`src/rtl/logic_unit_pkg.sv`:
```
// ----------------------------------------------------------------------------
// logic_unit_pkg
// Shared types for the iterative logic unit: the 3-bit operation encoding
// and the controller state encoding. Imported by logic_unit_iter and
// logic_slice.
// ----------------------------------------------------------------------------
package logic_unit_pkg;

    typedef enum logic [2:0] {
        OP_AND  = 3'b000,
        OP_OR   = 3'b001,
        OP_XOR  = 3'b010,
        OP_NOR  = 3'b011,
        OP_NAND = 3'b100,
        OP_XNOR = 3'b101,
        OP_ANDN = 3'b110,  // RS AND NOT RT
        OP_PASS = 3'b111   // pass RS
    } op_e;

    typedef enum logic [1:0] {
        IDLE = 2'd0,
        RUN  = 2'd1,
        FIN  = 2'd2
    } state_e;

endpackage

```
`src/rtl/logic_slice.sv`:
```
// ----------------------------------------------------------------------------
// logic_slice
// Combinational SLICE-bit bitwise logic unit.
//
// Ports:
//   i_op : operation select (op_e)
//   i_a  : first operand slice
//   i_b  : second operand slice
//   o_y  : result slice
// ----------------------------------------------------------------------------
module logic_slice
    import logic_unit_pkg::*;
#(
    parameter int SLICE = 4
) (
    input  op_e              i_op,
    input  logic [SLICE-1:0] i_a,
    input  logic [SLICE-1:0] i_b,
    output logic [SLICE-1:0] o_y
);

    always_comb begin
        // NOTE: assign a default before the case so no path leaves o_y unassigned (no latch).
        o_y = '0;
        case (i_op)
            OP_AND:  o_y = i_a & i_b;
            OP_OR:   o_y = i_a | i_b;
            OP_XOR:  o_y = i_a ^ i_b;
            OP_NOR:  o_y = ~(i_a | i_b);
            OP_NAND: o_y = ~(i_a & i_b);
            OP_XNOR: o_y = ~(i_a ^ i_b);
            OP_ANDN: o_y = i_a & ~i_b;
            OP_PASS: o_y = i_a;
            default: o_y = '0;
        endcase
    end

endmodule

```
`src/rtl/logic_unit_iter.sv`:
```
// ----------------------------------------------------------------------------
// logic_unit_iter
// Iterative bitwise logic unit: computes OP(RS, RT) SLICE bits per cycle
// into a shadow register, then publishes the full result on O with a
// one-cycle DONE pulse.
//
// Parameters:
//   WIDTH : operand/result width (must be a multiple of SLICE)
//   SLICE : bits processed per cycle (SLICE = WIDTH gives a 1-cycle RUN)
//
// Ports:
//   CLK    : clock, rising edge
//   RST    : synchronous active-high reset
//   START  : begin an operation (accepted in IDLE or FIN, ignored in RUN)
//   OP     : operation select, sampled with START
//   RS, RT : operands, sampled with START
//   O      : result of the last completed operation
//   BUSY   : high while in RUN
//   DONE   : one-cycle pulse when O is updated
//   ZERO   : last completed result is all zeros
//   PARITY : XOR of all bits of the last completed result
//
// Configuration macro:
//   LOGIC_UNIT_ITER_FLAGS_EN : when defined, ZERO/PARITY are registered
//                              alongside O; otherwise both are tied to 0.
// ----------------------------------------------------------------------------
module logic_unit_iter
    import logic_unit_pkg::*;
#(
    parameter int WIDTH = 16,
    parameter int SLICE = 4
) (
    input  logic             CLK,
    input  logic             RST,
    input  logic             START,
    input  logic [2:0]       OP,
    input  logic [WIDTH-1:0] RS,
    input  logic [WIDTH-1:0] RT,
    output logic [WIDTH-1:0] O,
    output logic             BUSY,
    output logic             DONE,
    output logic             ZERO,
    output logic             PARITY
);

    localparam int NSL = WIDTH / SLICE;
    localparam int CW  = (NSL > 1) ? $clog2(NSL) : 1;

    if ((SLICE < 1) || ((WIDTH % SLICE) != 0)) begin : g_bad_cfg
        $error("logic_unit_iter: WIDTH must be a positive multiple of SLICE");
    end

    state_e           r_state;
    state_e           w_state_nxt;
    op_e              r_op;
    logic [WIDTH-1:0] r_rs;
    logic [WIDTH-1:0] r_rt;
    logic [WIDTH-1:0] r_shadow;
    logic [CW-1:0]    r_k;
    logic [WIDTH-1:0] r_o;
    logic             r_done;

    logic             w_accept;
    logic             w_last;
    logic [31:0]      w_base;
    logic [SLICE-1:0] w_a;
    logic [SLICE-1:0] w_b;
    logic [SLICE-1:0] w_y;

    // A new operation may be taken from IDLE or, back-to-back, from FIN.
    assign w_accept = START && ((r_state == IDLE) || (r_state == FIN));
    assign w_last   = (r_k == CW'(NSL - 1));
    assign w_base   = 32'(r_k) * 32'(SLICE);
    assign w_a      = r_rs[w_base +: SLICE];
    assign w_b      = r_rt[w_base +: SLICE];

    logic_slice #(.SLICE(SLICE)) u_slice (
        .i_op (r_op),
        .i_a  (w_a),
        .i_b  (w_b),
        .o_y  (w_y)
    );

    always_comb begin
        w_state_nxt = r_state;
        case (r_state)
            IDLE:    if (START) w_state_nxt = RUN;
            RUN:     if (w_last) w_state_nxt = FIN;
            FIN:     w_state_nxt = START ? RUN : IDLE;
            default: w_state_nxt = IDLE;
        endcase
    end

    always_ff @(posedge CLK) begin
        if (RST) begin
            r_state  <= IDLE;
            r_op     <= OP_AND;
            r_rs     <= '0;
            r_rt     <= '0;
            r_shadow <= '0;
            r_k      <= '0;
            r_o      <= '0;
            r_done   <= 1'b0;
        end else begin
            // NOTE: non-blocking assignments so every register samples pre-edge values.
            r_state <= w_state_nxt;
            // The result lands in O one edge after the last slice is written,
            // so FIN both publishes and may accept the next operation.
            r_done  <= (r_state == FIN);
            if (r_state == FIN) begin
                r_o <= r_shadow;
            end
            if (w_accept) begin
                r_op <= op_e'(OP);
                r_rs <= RS;
                r_rt <= RT;
                r_k  <= '0;
            end else if (r_state == RUN) begin
                r_shadow[w_base +: SLICE] <= w_y;
                r_k <= r_k + 1'b1;
            end
        end
    end

    assign O    = r_o;
    assign DONE = r_done;
    assign BUSY = (r_state == RUN);

`ifdef LOGIC_UNIT_ITER_FLAGS_EN
    logic r_zero;
    logic r_parity;

    always_ff @(posedge CLK) begin
        if (RST) begin
            r_zero   <= 1'b1;
            r_parity <= 1'b0;
        end else if (r_state == FIN) begin
            r_zero   <= ~|r_shadow;
            r_parity <= ^r_shadow;
        end
    end

    assign ZERO   = r_zero;
    assign PARITY = r_parity;
`else
    assign ZERO   = 1'b0;
    assign PARITY = 1'b0;
`endif

endmodule
```
`config.mk`:
```
export PLATFORM = ihp-sg13g2
export DESIGN_NAME = logic_unit_iter
export DESIGN_NICKNAME = d
export VERILOG_FILES = /design/src/rtl/logic_unit_pkg.sv /design/src/rtl/logic_slice.sv /design/src/rtl/logic_unit_iter.sv
export SDC_FILE = /design/constraint.sdc
export NUM_CORES = 1
export LEC_CHECK = 0
export ABC_AREA = 1
export BUFFER_PORTS_ARGS = -buffer_cell sg13g2_buf_2
export CORE_ASPECT_RATIO = 0.7
export CORE_MARGIN = 30
export CORE_UTILIZATION = 55
export CTS_CLUSTER_SIZE = 4
export DETAILED_ROUTE_END_ITERATION = 8
export HOLD_SLACK_MARGIN = 0.05
export PLACE_DENSITY = 0.87
export SLEW_MARGIN = 20
export SYNTH_ARGS = -nofsm -noshare
export SYNTH_HDL_FRONTEND = slang
export SYNTH_HIERARCHICAL = 1
export SYNTH_SLANG_ARGS = --single-unit
```
`constraint.sdc`:
```
create_clock -name CLK -period 1.65 [get_ports CLK]
set_clock_uncertainty 0.15 [all_clocks]
set_input_delay 0.165 -clock CLK [delete_from_list [all_inputs] [get_ports CLK]]
set_output_delay 0.165 -clock CLK [all_outputs]
set_load 0.05 [all_outputs]
```
==> results of run 1 <==
## state kept, by name (all words and copies together) (netlist names)
name,count
DONE,1
r_state,2
r_op,3
r_rs,16
r_k,2
O,16
r_rt,16
r_shadow,16
## synth_stat cells
cell type  number  area (um^2)
a21oi_1        66          599
a21oi_2         1         14.5
a22oi_1         9         97.6
buf_1           6         43.5
buf_2           8         72.6
buf_4           6         87.1
buf_8           5          118
dfrbpq_1       72         3530
inv_1          61          332
inv_2           2         14.5
inv_4           1         10.9
nand2_1        57          414
nand2_2         2         21.8
nand2b_1        4         36.3
nand3_1        17          154
nor2_1         35          254
nor2_2          6         65.3
nor2b_1        13          118
nor3_1          6         54.4
nor3_2          1         16.3
o21ai_1        51          463
tiehi           1         7.26
tielo           1         7.26
xnor2_1         2         29.0
## power by group
part           total, W  switching (W)  internal, W
Sequential      0.00250      0.0000373      0.00246
Clock           0.00123       0.000482     0.000745
Combinational  0.000446       0.000269     0.000177
Total           0.00417       0.000788      0.00338
## worst max-delay path: stages (launching register included)
cell and delay, ns:
dfrbpq_2 0.22, nand2_2 0.05, buf_8 0.08, buf_1 0.10, nor2_1 0.04, a21oi_1 0.08, nand2_2 0.09, nor2_1 0.11
nor2_1 0.06, nand2_1 0.06, nor2_1 0.04, a21oi_1 0.11, inv_2 0.07, nand2_1 0.06, nand2_1 0.06, nor2_1 0.07
## routing by layer
layer   global-route usage  vias up
Metal4             0.00952       18
Metal5            0.000605        -
Metal1                   -     1798
Metal3               0.102      261
Metal2               0.189     1677
## how the worst max path moves through the flow
stage                   endpoint  slack (ns)  depth (start not counted)
finish              r_shadow[12]        0.06                         15
global route         r_shadow[2]       -0.02                         14
CTS                  r_shadow[3]       0.006                         14
detailed placement   r_shadow[3]        0.01                         14
global placement     r_shadow[3]         0.1                         13
floorplan            r_shadow[6]        0.28                         14
## metrics by stage
stage | setup slack [ns] | util
5_1_grt | -0.0175 | 0.740
3_3_place_gp | 0.0972 | 0.644
2_1_floorplan | 0.284 | -
6_report | 0.0638 | 0.740
4_1_cts | 0.00597 | 0.734
3_5_place_dp | 0.0140 | 0.644
## cell type report
cell class / instances / area [um^2]
Clock buffer: 17 / 392
Clock inverter: 8 / 43.5
Inverter: 64 / 367
Timing Repair Buffer: 138 / 1480
Tie cell: 74 / 537
Sequential cell: 72 / 3530
Multi-Input combinational cell: 270 / 2390
Fill cell: 467 / 3060
## timing repair
action / 4_1_cts / 5_1_grt
setup endpoints to repair: 2 / 16
gates resized for setup: 1 / 21
setup buffers: 0 / 1
pin swaps: 0 / 1
hold buffers: 38 / 0
hold endpoints to repair: 42 / 0
## kinds of logic (layout without fill, tap and decap cells)
logic type,count (synthesis),after routing,synth area share
and+or+nand+nor,141,141,0.173
AOI/OAI and AO/OA,127,127,0.179
xor gates and xnor gates,2,2,0.00443
other,2,74,0.00221
DFF,72,72,0.538
buffers and inverters,89,227,0.103
==> metrics.md, run 1 <==
| Metric | Value |
|---|---|
| Status | complete, but fails checks |
| Violated checks | max-fanout violations |
| Worst-path clk slew | 0.04 ns |
| End of the worst register-to-register path | r_shadow[12] |
| Ratio of cells with drive above 1 in the final layout | 0.174 |
| Mapped Area | 0.00656 mm^2 |
| CTS HTree Levels | 4 |
| Final Cycle Share | 0.961 |
| Final setup TNS | 0 ns |
| Post-route ant nets | 0 |
| 1st-iter DRT viols | 351 |
| Nets | 675 |
| Inst Count DP | 579 |
| Final Power | 0.00417 W |
| PD cells | 477 mW/mm^2 |
| R2R Path Start | r_k[1] |
| Final Wtd Congestion | 0.505 |
| Max-fanout violation count | 1 |
| Max cap viols | 0 |
| Tap Count | 0 |
| Crit-path max FO | 8 |
| Worst Reg2Reg Path Length in Cells | 15 |
| Syn-to-layout area delta | 33.3% |
| Via count | 3754 |
| Vert. Die Dim | 151 um |
| Dpl cell area | 0.00760 mm^2 |
| Finished Layout Cells | 643 |
| Metal3 routed WL | 5.84 mm |
| Remaining Overflow, GRT | 0 |
| CP Data Required Time | 1.71 ns |
| Worst hold path type | in2reg |
| Yosys warning total | 4 |
| Worst Hold Launch | START |
| Num CTS Buffers | 17 |
| Crit path arrival time | 1.65 ns |
| Highest metal used | Metal5 |
| Total Routing Usage GR | 0.0727 |
| Critical path startpoint | r_k[1] |
| Initial antenna violation count | 0 |
| Worst Path Class, Setup | reg2reg |
| Initial core utilization | 0.556 |
| PortBufs | 55 |
| DRT Metal2 WL | 8.13 mm |
| Worst hold stages | 4 |
| Routed Metal4 length | 1.64 mm |
| Worst hold slack | 0.124 ns |
| Largest net degree at the start of global routing | 17 |
| Register bit count reported by yosys | 72 |
| N_diodes | 0 |
| Worst skew pair latency | 0.34 ns |
| Reg2Reg Setup Slack | 0.06 ns |
| Maximum VDD drop | 14.2 mV |
| Design area | 0.00874 mm^2 |
| Relative slew slack | 0.877 |
| I/O pin cnt | 58 |
| Row count | 24 |
| Chip width | 191 um |
| CTS Sinks | 72 |
| Setup repair after global routing missed its margin | yes |
| Core area | 0.0118 mm^2 |
| # DRC | 0 |
| Sequential fraction of the synthesis area | 0.538 |
| Routed len/inst | 24.5 um |
| Via density | 5.84 |
| CP startpoint kind | flop |
| Vias in the first global route | 3625 |
| Slew Viols, Final | 0 |
| Worst slew pin tran | 0.309 ns |
| Highest Clock Rate | 0.630 GHz |
| First-pass detailed-route iteration total | 4 |
| Root Driver | buf_4 |
| Die ar. | 0.0288 mm^2 |
| CTS tree | done |
| Hold Path Sink | r_rs[7] |
| Post-layout min period | 1.59 ns |
| Synth unique cells | 24 |
| Dpl hpwl | 10.5 mm |
| Commonest cells after routing, fill and taps aside | 72 x tiehi, 70 x dfrbpq_1, 64 x inv_1, 64 x a21oi_1, 59 x buf_2 |
| Final Hold Viols | 0 |
| Syn avg cell area | 15.1 um^2 |
| Element type at the critical path end | flop |
| WL final | 15.8 mm |
| Pleak | 262 nW |
| First-pass GRT wire length | 24.1 mm |
| Synthesized instance count | 433 |
| Commonest non-fill, non-tap cell in the layout | tiehi |
| Longest Clk Path Bufs | 2 |
| Final setup fails | 0 |
(Power assumes the default switching activity.)
==> run 2: changes to the inputs <==
CORE_UTILIZATION = 54   (was 55)
PLACE_DENSITY = 0.86   (was 0.87)
==> run 2 against run 1 <==
The flow still finishes with violations (max-fanout violations). Power decreased by 0.13%. Die area increased by 1.2%. Wire length decreased by 2.8%. Non-clock buffer count fell by 4. Maximum frequency is 2.2% lower. Combinational power decreased by 2%. Hold slack better by 0.0037 ns. Critical path type unchanged. Largest power group unchanged.
==> metrics.md, run 2 (synthesis gave the netlist of run 1 again) <==
| Metric | Value |
|---|---|
| CP startpoint kind | flop (unchanged) |
| Slew Viols, Final | 0 (unchanged) |
| Commonest cells after routing, fill and taps aside | 72 x tiehi, 70 x dfrbpq_1, 66 x inv_1 (was 72 x tiehi, 70 x dfrbpq_1, 64 x inv_1, 64 x a21oi_1, 59 x buf_2) |
| Cell family with most CP delay | simple AND/OR/NAND/NOR gates (unchanged) |
| PortBufs | 55 (unchanged) |
| Via density | 5.63 (was 5.84) |
| Via count | 3598 (was 3754) |
| # DRC | 0 (unchanged) |
| Setup crit end | r_shadow[2] (was r_shadow[12]) |
| Vias in the first global route | 3504 (was 3625) |
| Commonest non-fill, non-tap cell in the layout | tiehi (unchanged) |
| Initial antenna violation count | 0 (unchanged) |
| Final Cycle Share | 0.983 (was 0.961) |
| Worst-path clk slew | 0.03 ns (was 0.04 ns) |
| PD cells | 478 mW/mm^2 (was 477 mW/mm^2) |
| Row count | 24 (unchanged) |
| Metal3 routed WL | 5.71 mm (was 5.84 mm) |
| Highest Clock Rate | 0.617 GHz (was 0.630 GHz) |
| CTS HTree Levels | 4 (unchanged) |
| Worst hold stages | 4 (unchanged) |
| Relative slew slack | 0.895 (was 0.877) |
| Num CTS Buffers | 17 (unchanged) |
| Max-fanout violation count | 1 (unchanged) |
| Vert. Die Dim | 152 um (was 151 um) |
| Delay of the slowest critical-path stage | 0.22 ns (about the same) |
| DRT Metal2 WL | 8.24 mm (was 8.13 mm) |
| Dpl cell area | 0.00755 mm^2 (was 0.00760 mm^2) |
| Critical path buffer and inverter count | 3 (unchanged) |
| Post-layout min period | 1.62 ns (was 1.59 ns) |
| 1st-iter DRT viols | 275 (was 351) |
| Initial core utilization | 0.552 (was 0.556) |
| Stages on worst setup path | 13 (was 15) |
| Worst hold slack | 0.127 ns (was 0.124 ns) |
| Post-route ant nets | 0 (unchanged) |
| Element type at the critical path end | flop (unchanged) |
| I/O pin cnt | 58 (unchanged) |
| Core area | 0.0119 mm^2 (was 0.0118 mm^2) |
| Pleak | 268 nW (was 262 nW) |
| Remaining Overflow, GRT | 0 (unchanged) |
| Most frequent CP cell | nand2_1 (was nor2_1) |
| Critical path startpoint | r_k[0] (was r_k[1]) |
| Routed len/inst | 24.0 um (was 24.5 um) |
| Reg2Reg Setup Slack | 0.03 ns (was 0.06 ns) |
| Worst skew pair latency | 0.33 ns (was 0.34 ns) |
| Worst slew pin tran | 0.262 ns (was 0.309 ns) |
| Status | complete, but fails checks (unchanged) |
| Filler instances | 492 (was 467) |
| Worst Path Class, Setup | reg2reg (unchanged) |
| CTS Sinks | 72 (unchanged) |
| Maximum VDD drop | 7.19 mV (was 14.2 mV) |
| Final Wtd Congestion | 0.510 (was 0.505) |
| Worst Reg2Reg Path Length in Cells | 13 (was 15) |
| Chip width | 192 um (was 191 um) |
| Largest net degree at the start of global routing | 17 (unchanged) |
| Violated checks | max-fanout violations (unchanged) |
| Final setup fails | 0 (unchanged) |
| Crit-path cells | inv_1 -> nor2_2 -> buf_8 -> a22oi_1 -> nand2_2 -> nand3_1 -> nand2_1 -> nand2_1 -> a21oi_1 -> inv_2 -> nand3_1 -> nand2_1 -> nor2_2 (was nand2_2 -> buf_8 -> buf_1 -> nor2_1 -> a21oi_1 -> nand2_2 -> nor2_1 -> nor2_1 -> nand2_1 -> nor2_1 -> a21oi_1 -> inv_2 -> nand2_1 -> nand2_1 -> nor2_1) |
| Worst hold path type | in2reg (unchanged) |
| CTS tree | done (unchanged) |
| Die ar. | 0.0292 mm^2 (was 0.0288 mm^2) |
| Highest metal used | Metal5 (unchanged) |
| CP Data Required Time | 1.71 ns (about the same) |
| First-pass detailed-route iteration total | 5 (was 4) |
| WL final | 15.3 mm (was 15.8 mm) |
| Total Routing Usage GR | 0.0695 (was 0.0727) |
| N_diodes | 0 (unchanged) |
| Longest Clk Path Bufs | 2 (unchanged) |
| Tap Count | 0 (unchanged) |
| Crit-path max FO | 8 (unchanged) |
| Design area | 0.00872 mm^2 (was 0.00874 mm^2) |
| Slowest CP cell | dfrbpq_2 (unchanged) |
| End of the worst register-to-register path | r_shadow[2] (was r_shadow[12]) |
| Nets | 671 (was 675) |
| First-pass GRT wire length | 23.2 mm (was 24.1 mm) |
| Crit path arrival time | 1.68 ns (was 1.65 ns) |
| Max cap viols | 0 (unchanged) |
| Ratio of cells with drive above 1 in the final layout | 0.171 (was 0.174) |
| Final Hold Viols | 0 (unchanged) |
| Root Driver | buf_4 (unchanged) |
| Routed Metal4 length | 1.28 mm (was 1.64 mm) |
| Syn-to-layout area delta | 33.0% (was 33.3%) |
| R2R Path Start | r_k[0] (was r_k[1]) |
| Dpl hpwl | 10.3 mm (was 10.5 mm) |
run 2: power breakdown:
part / switching, W / internal (W) / total, W
clock: 0.000483 / 0.000744 / 0.00123
sequential: 0.0000384 / 0.00246 / 0.00250
combinational: 0.000260 / 0.000179 / 0.000439
run 2: layer usage:
layer,up-vias,global-route usage
Metal1,1779,-
Metal2,1606,0.184
Metal3,205,0.0979
Metal4,8,0.00522
Metal5,-,0
run 2: timing repair:
item / in CTS / in global routing
setup buffers: 0 / 3
pin swaps: 0 / 2
gates resized for setup: 2 / 18
hold buffers: 38 / 0
setup endpoints to repair: 3 / 16
endpoints found under the hold margin: 42 / 0
run 2: layout make-up:
type / count / area, um^2 / area share
Inverter: 64 / 363 / 0.0416
Sequential cell: 72 / 3530 / 0.405
Clock inverter: 8 / 43.5 / 0.00499
Timing Repair Buffer: 134 / 1470 / 0.169
Multi-Input combinational cell: 270 / 2380 / 0.273
Clock buffer: 17 / 392 / 0.0449
Tie cell: 74 / 537 / 0.0616
run 2: through the flow:
step / std cells / utilization / power (W) / TNS (ns) / setup slack (ns)
after global placement: 573 / 0.635 / 0.00283 / 0 / 0.124
after detailed placement: 573 / 0.635 / 0.00285 / 0 / 0.00933
after global routing: 639 / 0.734 / 0.00430 / -0.282 / -0.0986
after floorplan: 505 / - / 0.00275 / 0 / 0.284
final: 639 / 0.734 / 0.00417 / 0 / 0.0285
after CTS: 636 / 0.724 / 0.00413 / 0 / 0.0132
run 2: worst min path at each step:
stage | from | endpoint | slack, ns
after detailed placement | r_shadow[3] | O[3] | 0.13
after CTS | START | r_rs[11] | 0.08
after global placement | r_shadow[15] | O[15] | 0.13
after floorplan | RST | r_state[0] | 0.07
final | START | r_rs[7] | 0.13
after global routing | START | r_rs[5] | 0.12
run 2: tightest hold or removal path, delay by kind of cell:
| family | cells | cell delay, ns |
|---|---|---|
| simple gates | 1 | 0.13 |
| compound gates | 1 | 0.06 |
| buf+inv | 2 | 0.22 |
==> run 3: changes to the inputs <==
PLACE_DENSITY = 0.88   (was 0.86)
RECOVER_POWER = 50   (was default)
==> run 3 against run 2 <==
The flow still finishes with violations (max-fanout violations). Critical path depth increased by 1. Sequential share of layout area rose by 0.35 points. Global-route usage is 0.21 points lower. Sequential power hardly changed. Final cell count stayed put. Maximum frequency rose by 4.0%. Utilization decreased by 0.63 points. Critical path type unchanged. Critical endpoint is now r_shadow[13]. Largest power group unchanged.
==> metrics.md, run 3 (synthesis gave the netlist of run 1 again) <==
| Metric | Value |
|---|---|
| Clock Power Share | 0.296 (was 0.295) |
| Sequential power share | 0.602 (was 0.600) |
| Final Hold Viols | 0 (unchanged) |
| Final Wtd Congestion | 0.497 (was 0.510) |
| Remaining Overflow, GRT | 0 (unchanged) |
| Ratio of cells with drive above 1 in the final layout | 0.133 (was 0.171) |
| Max cap viols | 0 (unchanged) |
| N_diodes | 0 (unchanged) |
| Num CTS Buffers | 17 (unchanged) |
| PortBufs | 55 (unchanged) |
| Slew Viols, Final | 0 (unchanged) |
| PD cells | 480 mW/mm^2 (was 478 mW/mm^2) |
| First-pass detailed-route iteration total | 4 (was 5) |
| Syn-to-layout area delta | 31.8% (was 33.0%) |
| CTS tree | done (unchanged) |
| Tap Count | 0 (unchanged) |
| Crit-path max FO | 5 (was 8) |
| Crit-path cells | nand2_1 -> buf_1 -> nor2_1 -> a21oi_1 -> nand2_2 -> nor2_1 -> nor2_1 -> nand2_1 -> nor2_1 -> a21oi_1 -> inv_1 -> nand2_1 -> nand2_1 -> nor2_1 (was inv_1 -> nor2_2 -> buf_8 -> a22oi_1 -> nand2_2 -> nand3_1 -> nand2_1 -> nand2_1 -> a21oi_1 -> inv_2 -> nand3_1 -> nand2_1 -> nor2_2) |
| Comb pwr share | 0.101 (was 0.105) |
| Die ar. | 0.0292 mm^2 (unchanged) |
| Switching Share | 0.186 (was 0.187) |
| # DRC | 0 (unchanged) |
| Worst hold path type | reg2reg (was in2reg) |
| Most frequent CP cell | nor2_1 (was nand2_1) |
| Initial antenna violation count | 0 (unchanged) |
| Root Driver | buf_4 (unchanged) |
| Delay of the slowest critical-path stage | 0.21 ns (was 0.22 ns) |
| Longest Clk Path Bufs | 2 (unchanged) |
| CTS HTree Levels | 4 (unchanged) |
| Status | complete, but fails checks (unchanged) |
| Total Routing Usage GR | 0.0674 (was 0.0695) |
| Post-layout min period | 1.56 ns (was 1.62 ns) |
| First-pass GRT wire length | 22.4 mm (was 23.2 mm) |
| Commonest non-fill, non-tap cell in the layout | tiehi (unchanged) |
| Worst-path clk slew | 0.03 ns (about the same) |
| Nets | 671 (unchanged) |
| Vias in the first global route | 3419 (was 3504) |
| Initial core utilization | 0.552 (unchanged) |
| Final worst slack | 0.0916 ns (was 0.0285 ns) |
| Final Core Density | 0.727 (was 0.734) |
| CTS Sinks | 72 (unchanged) |
| Relative slew slack | 0.863 (was 0.895) |
| Final Cycle Share | 0.945 (was 0.983) |
| Post-route ant nets | 0 (unchanged) |
| Worst skew pair latency | 0.33 ns (about the same) |
| Switching pwr | 0.000772 W (was 0.000781 W) |
| Routed Metal4 length | 881 um (was 1.28 mm) |
| Max-fanout violation count | 1 (unchanged) |
| WL final | 14.6 mm (was 15.3 mm) |
| Vert. Die Dim | 152 um (unchanged) |
| Setup WS pre-CTS | -0.0367 ns (was 0.00933 ns) |
| Crit path arrival time | 1.62 ns (was 1.68 ns) |
| Element type at the critical path end | flop (unchanged) |
| CP Data Required Time | 1.71 ns (about the same) |
| Highest Clock Rate | 0.642 GHz (was 0.617 GHz) |
| Pleak | 270 nW (was 268 nW) |
| Internal | 0.00338 W (was 0.00339 W) |
| 1st-iter DRT viols | 301 (was 275) |
| DRT Metal2 WL | 7.65 mm (was 8.24 mm) |
| I/O pin cnt | 58 (unchanged) |
| Violated checks | max-fanout violations (unchanged) |
| Metal3 routed WL | 5.97 mm (was 5.71 mm) |
| # Post-CTS Setup Buffers | 0 (unchanged) |
| Chip width | 192 um (unchanged) |
| Worst slew pin tran | 0.343 ns (was 0.262 ns) |
| Final setup fails | 0 (unchanged) |
| Slowest CP cell | dfrbpq_2 (unchanged) |
| Commonest cells after routing, fill and taps aside | 72 x tiehi, 70 x dfrbpq_1, 68 x inv_1 (was 72 x tiehi, 70 x dfrbpq_1, 66 x inv_1) |
| Via count | 3482 (was 3598) |
| Filler instances | 503 (was 492) |
| CP startpoint kind | flop (unchanged) |
| Largest net degree at the start of global routing | 17 (unchanged) |
| Routed len/inst | 22.8 um (was 24.0 um) |
| Multi-input gate area | 0.00237 mm^2 (was 0.00238 mm^2) |
| Sequential cell area | 0.00353 mm^2 (unchanged) |
| Core area | 0.0119 mm^2 (unchanged) |
| Row count | 24 (unchanged) |
| Via density | 5.45 (was 5.63) |
| Worst Path Class, Setup | reg2reg (unchanged) |
| Maximum VDD drop | 4.76 mV (was 7.19 mV) |
| Dpl hpwl | 10.4 mm (was 10.3 mm) |
## run 3: cell types whose count changed in the layout (fill, tap and decap cells not counted), sizes merged
cell | before | now
buf | 113 | 114
dlygate4sd3 | 38 | 37
## run 3: area by class of cell
| cell class | instances | area share |
|---|---|---|
| clock buffer | 17 | 0.0453 |
| multi-input combinational | 270 | 0.274 |
| sequential | 72 | 0.408 |
| timing repair buffer | 134 | 0.163 |
| tie | 74 | 0.0621 |
| clock inverter | 8 | 0.00504 |
| inverter | 64 | 0.0416 |
## run 3: worst paths after layout
| kind | start | to | slack [ns] | depth (start not counted) |
|---|---|---|---|---|
| min reg2reg | r_shadow[0] | O[0] | 0.14 | 2 |
| max | r_k[1] | r_shadow[13] | 0.09 | 14 |
| max reg2reg | r_k[1] | r_shadow[13] | 0.09 | 14 |
| min | r_shadow[0] | O[0] | 0.14 | 2 |
## run 3: repair_timing
| item | CTS | global route |
|---|---|---|
| gates cloned | 0 | 0 |
| setup endpoints to repair | 6 | 16 |
| pin swaps | 0 | 2 |
| resized for setup | 1 | 17 |
| endpoints found under the hold margin | 41 | 0 |
| hold buffers | 37 | 0 |
## run 3: per-stage QoR
stage | hold WS, ns | cells | TNS (ns) | total power (W) | cell area, um^2
final | 0.141 | 639 | 0 | 0.00415 | 8650
after global routing | 0.163 | 639 | -0.136 | 0.00428 | 8650
after CTS | 0.145 | 639 | 0 | 0.00413 | 8630
after detailed placement | 0.131 | 577 | -0.0677 | 0.00286 | 7580
after global placement | 0.132 | 577 | 0 | 0.00284 | 7580
after floorplan | 0.0677 | 505 | 0 | 0.00275 | 7080
## run 3: critical path, delay by kind of cell (launching register included)
kind | cells | cell delay (ns)
buffers and inverters | 2 | 0.23
DFF | 1 | 0.21
and+or+nand+nor | 10 | 0.68
AOI/OAI and AO/OA | 2 | 0.18
## run 3: power groups by stage
stage / clock, W / sequential, W / combinational, W
finish: 0.00123 / 0.00250 / 0.000421
CTS: 0.00124 / 0.00250 / 0.000392
global placement: 0 / 0.00252 / 0.000321
floorplan: 0 / 0.00251 / 0.000246
detailed placement: 0 / 0.00252 / 0.000336
global route: 0.00131 / 0.00250 / 0.000461
## run 3: layer usage
metal / track usage / vias up / part of all wire
Metal5: 0 / - / 0.0032
Metal4: 0.00537 / 8 / 0.061
Metal3: 0.100 / 138 / 0.41
Metal2: 0.172 / 1556 / 0.53
Metal1: - / 1780 / -
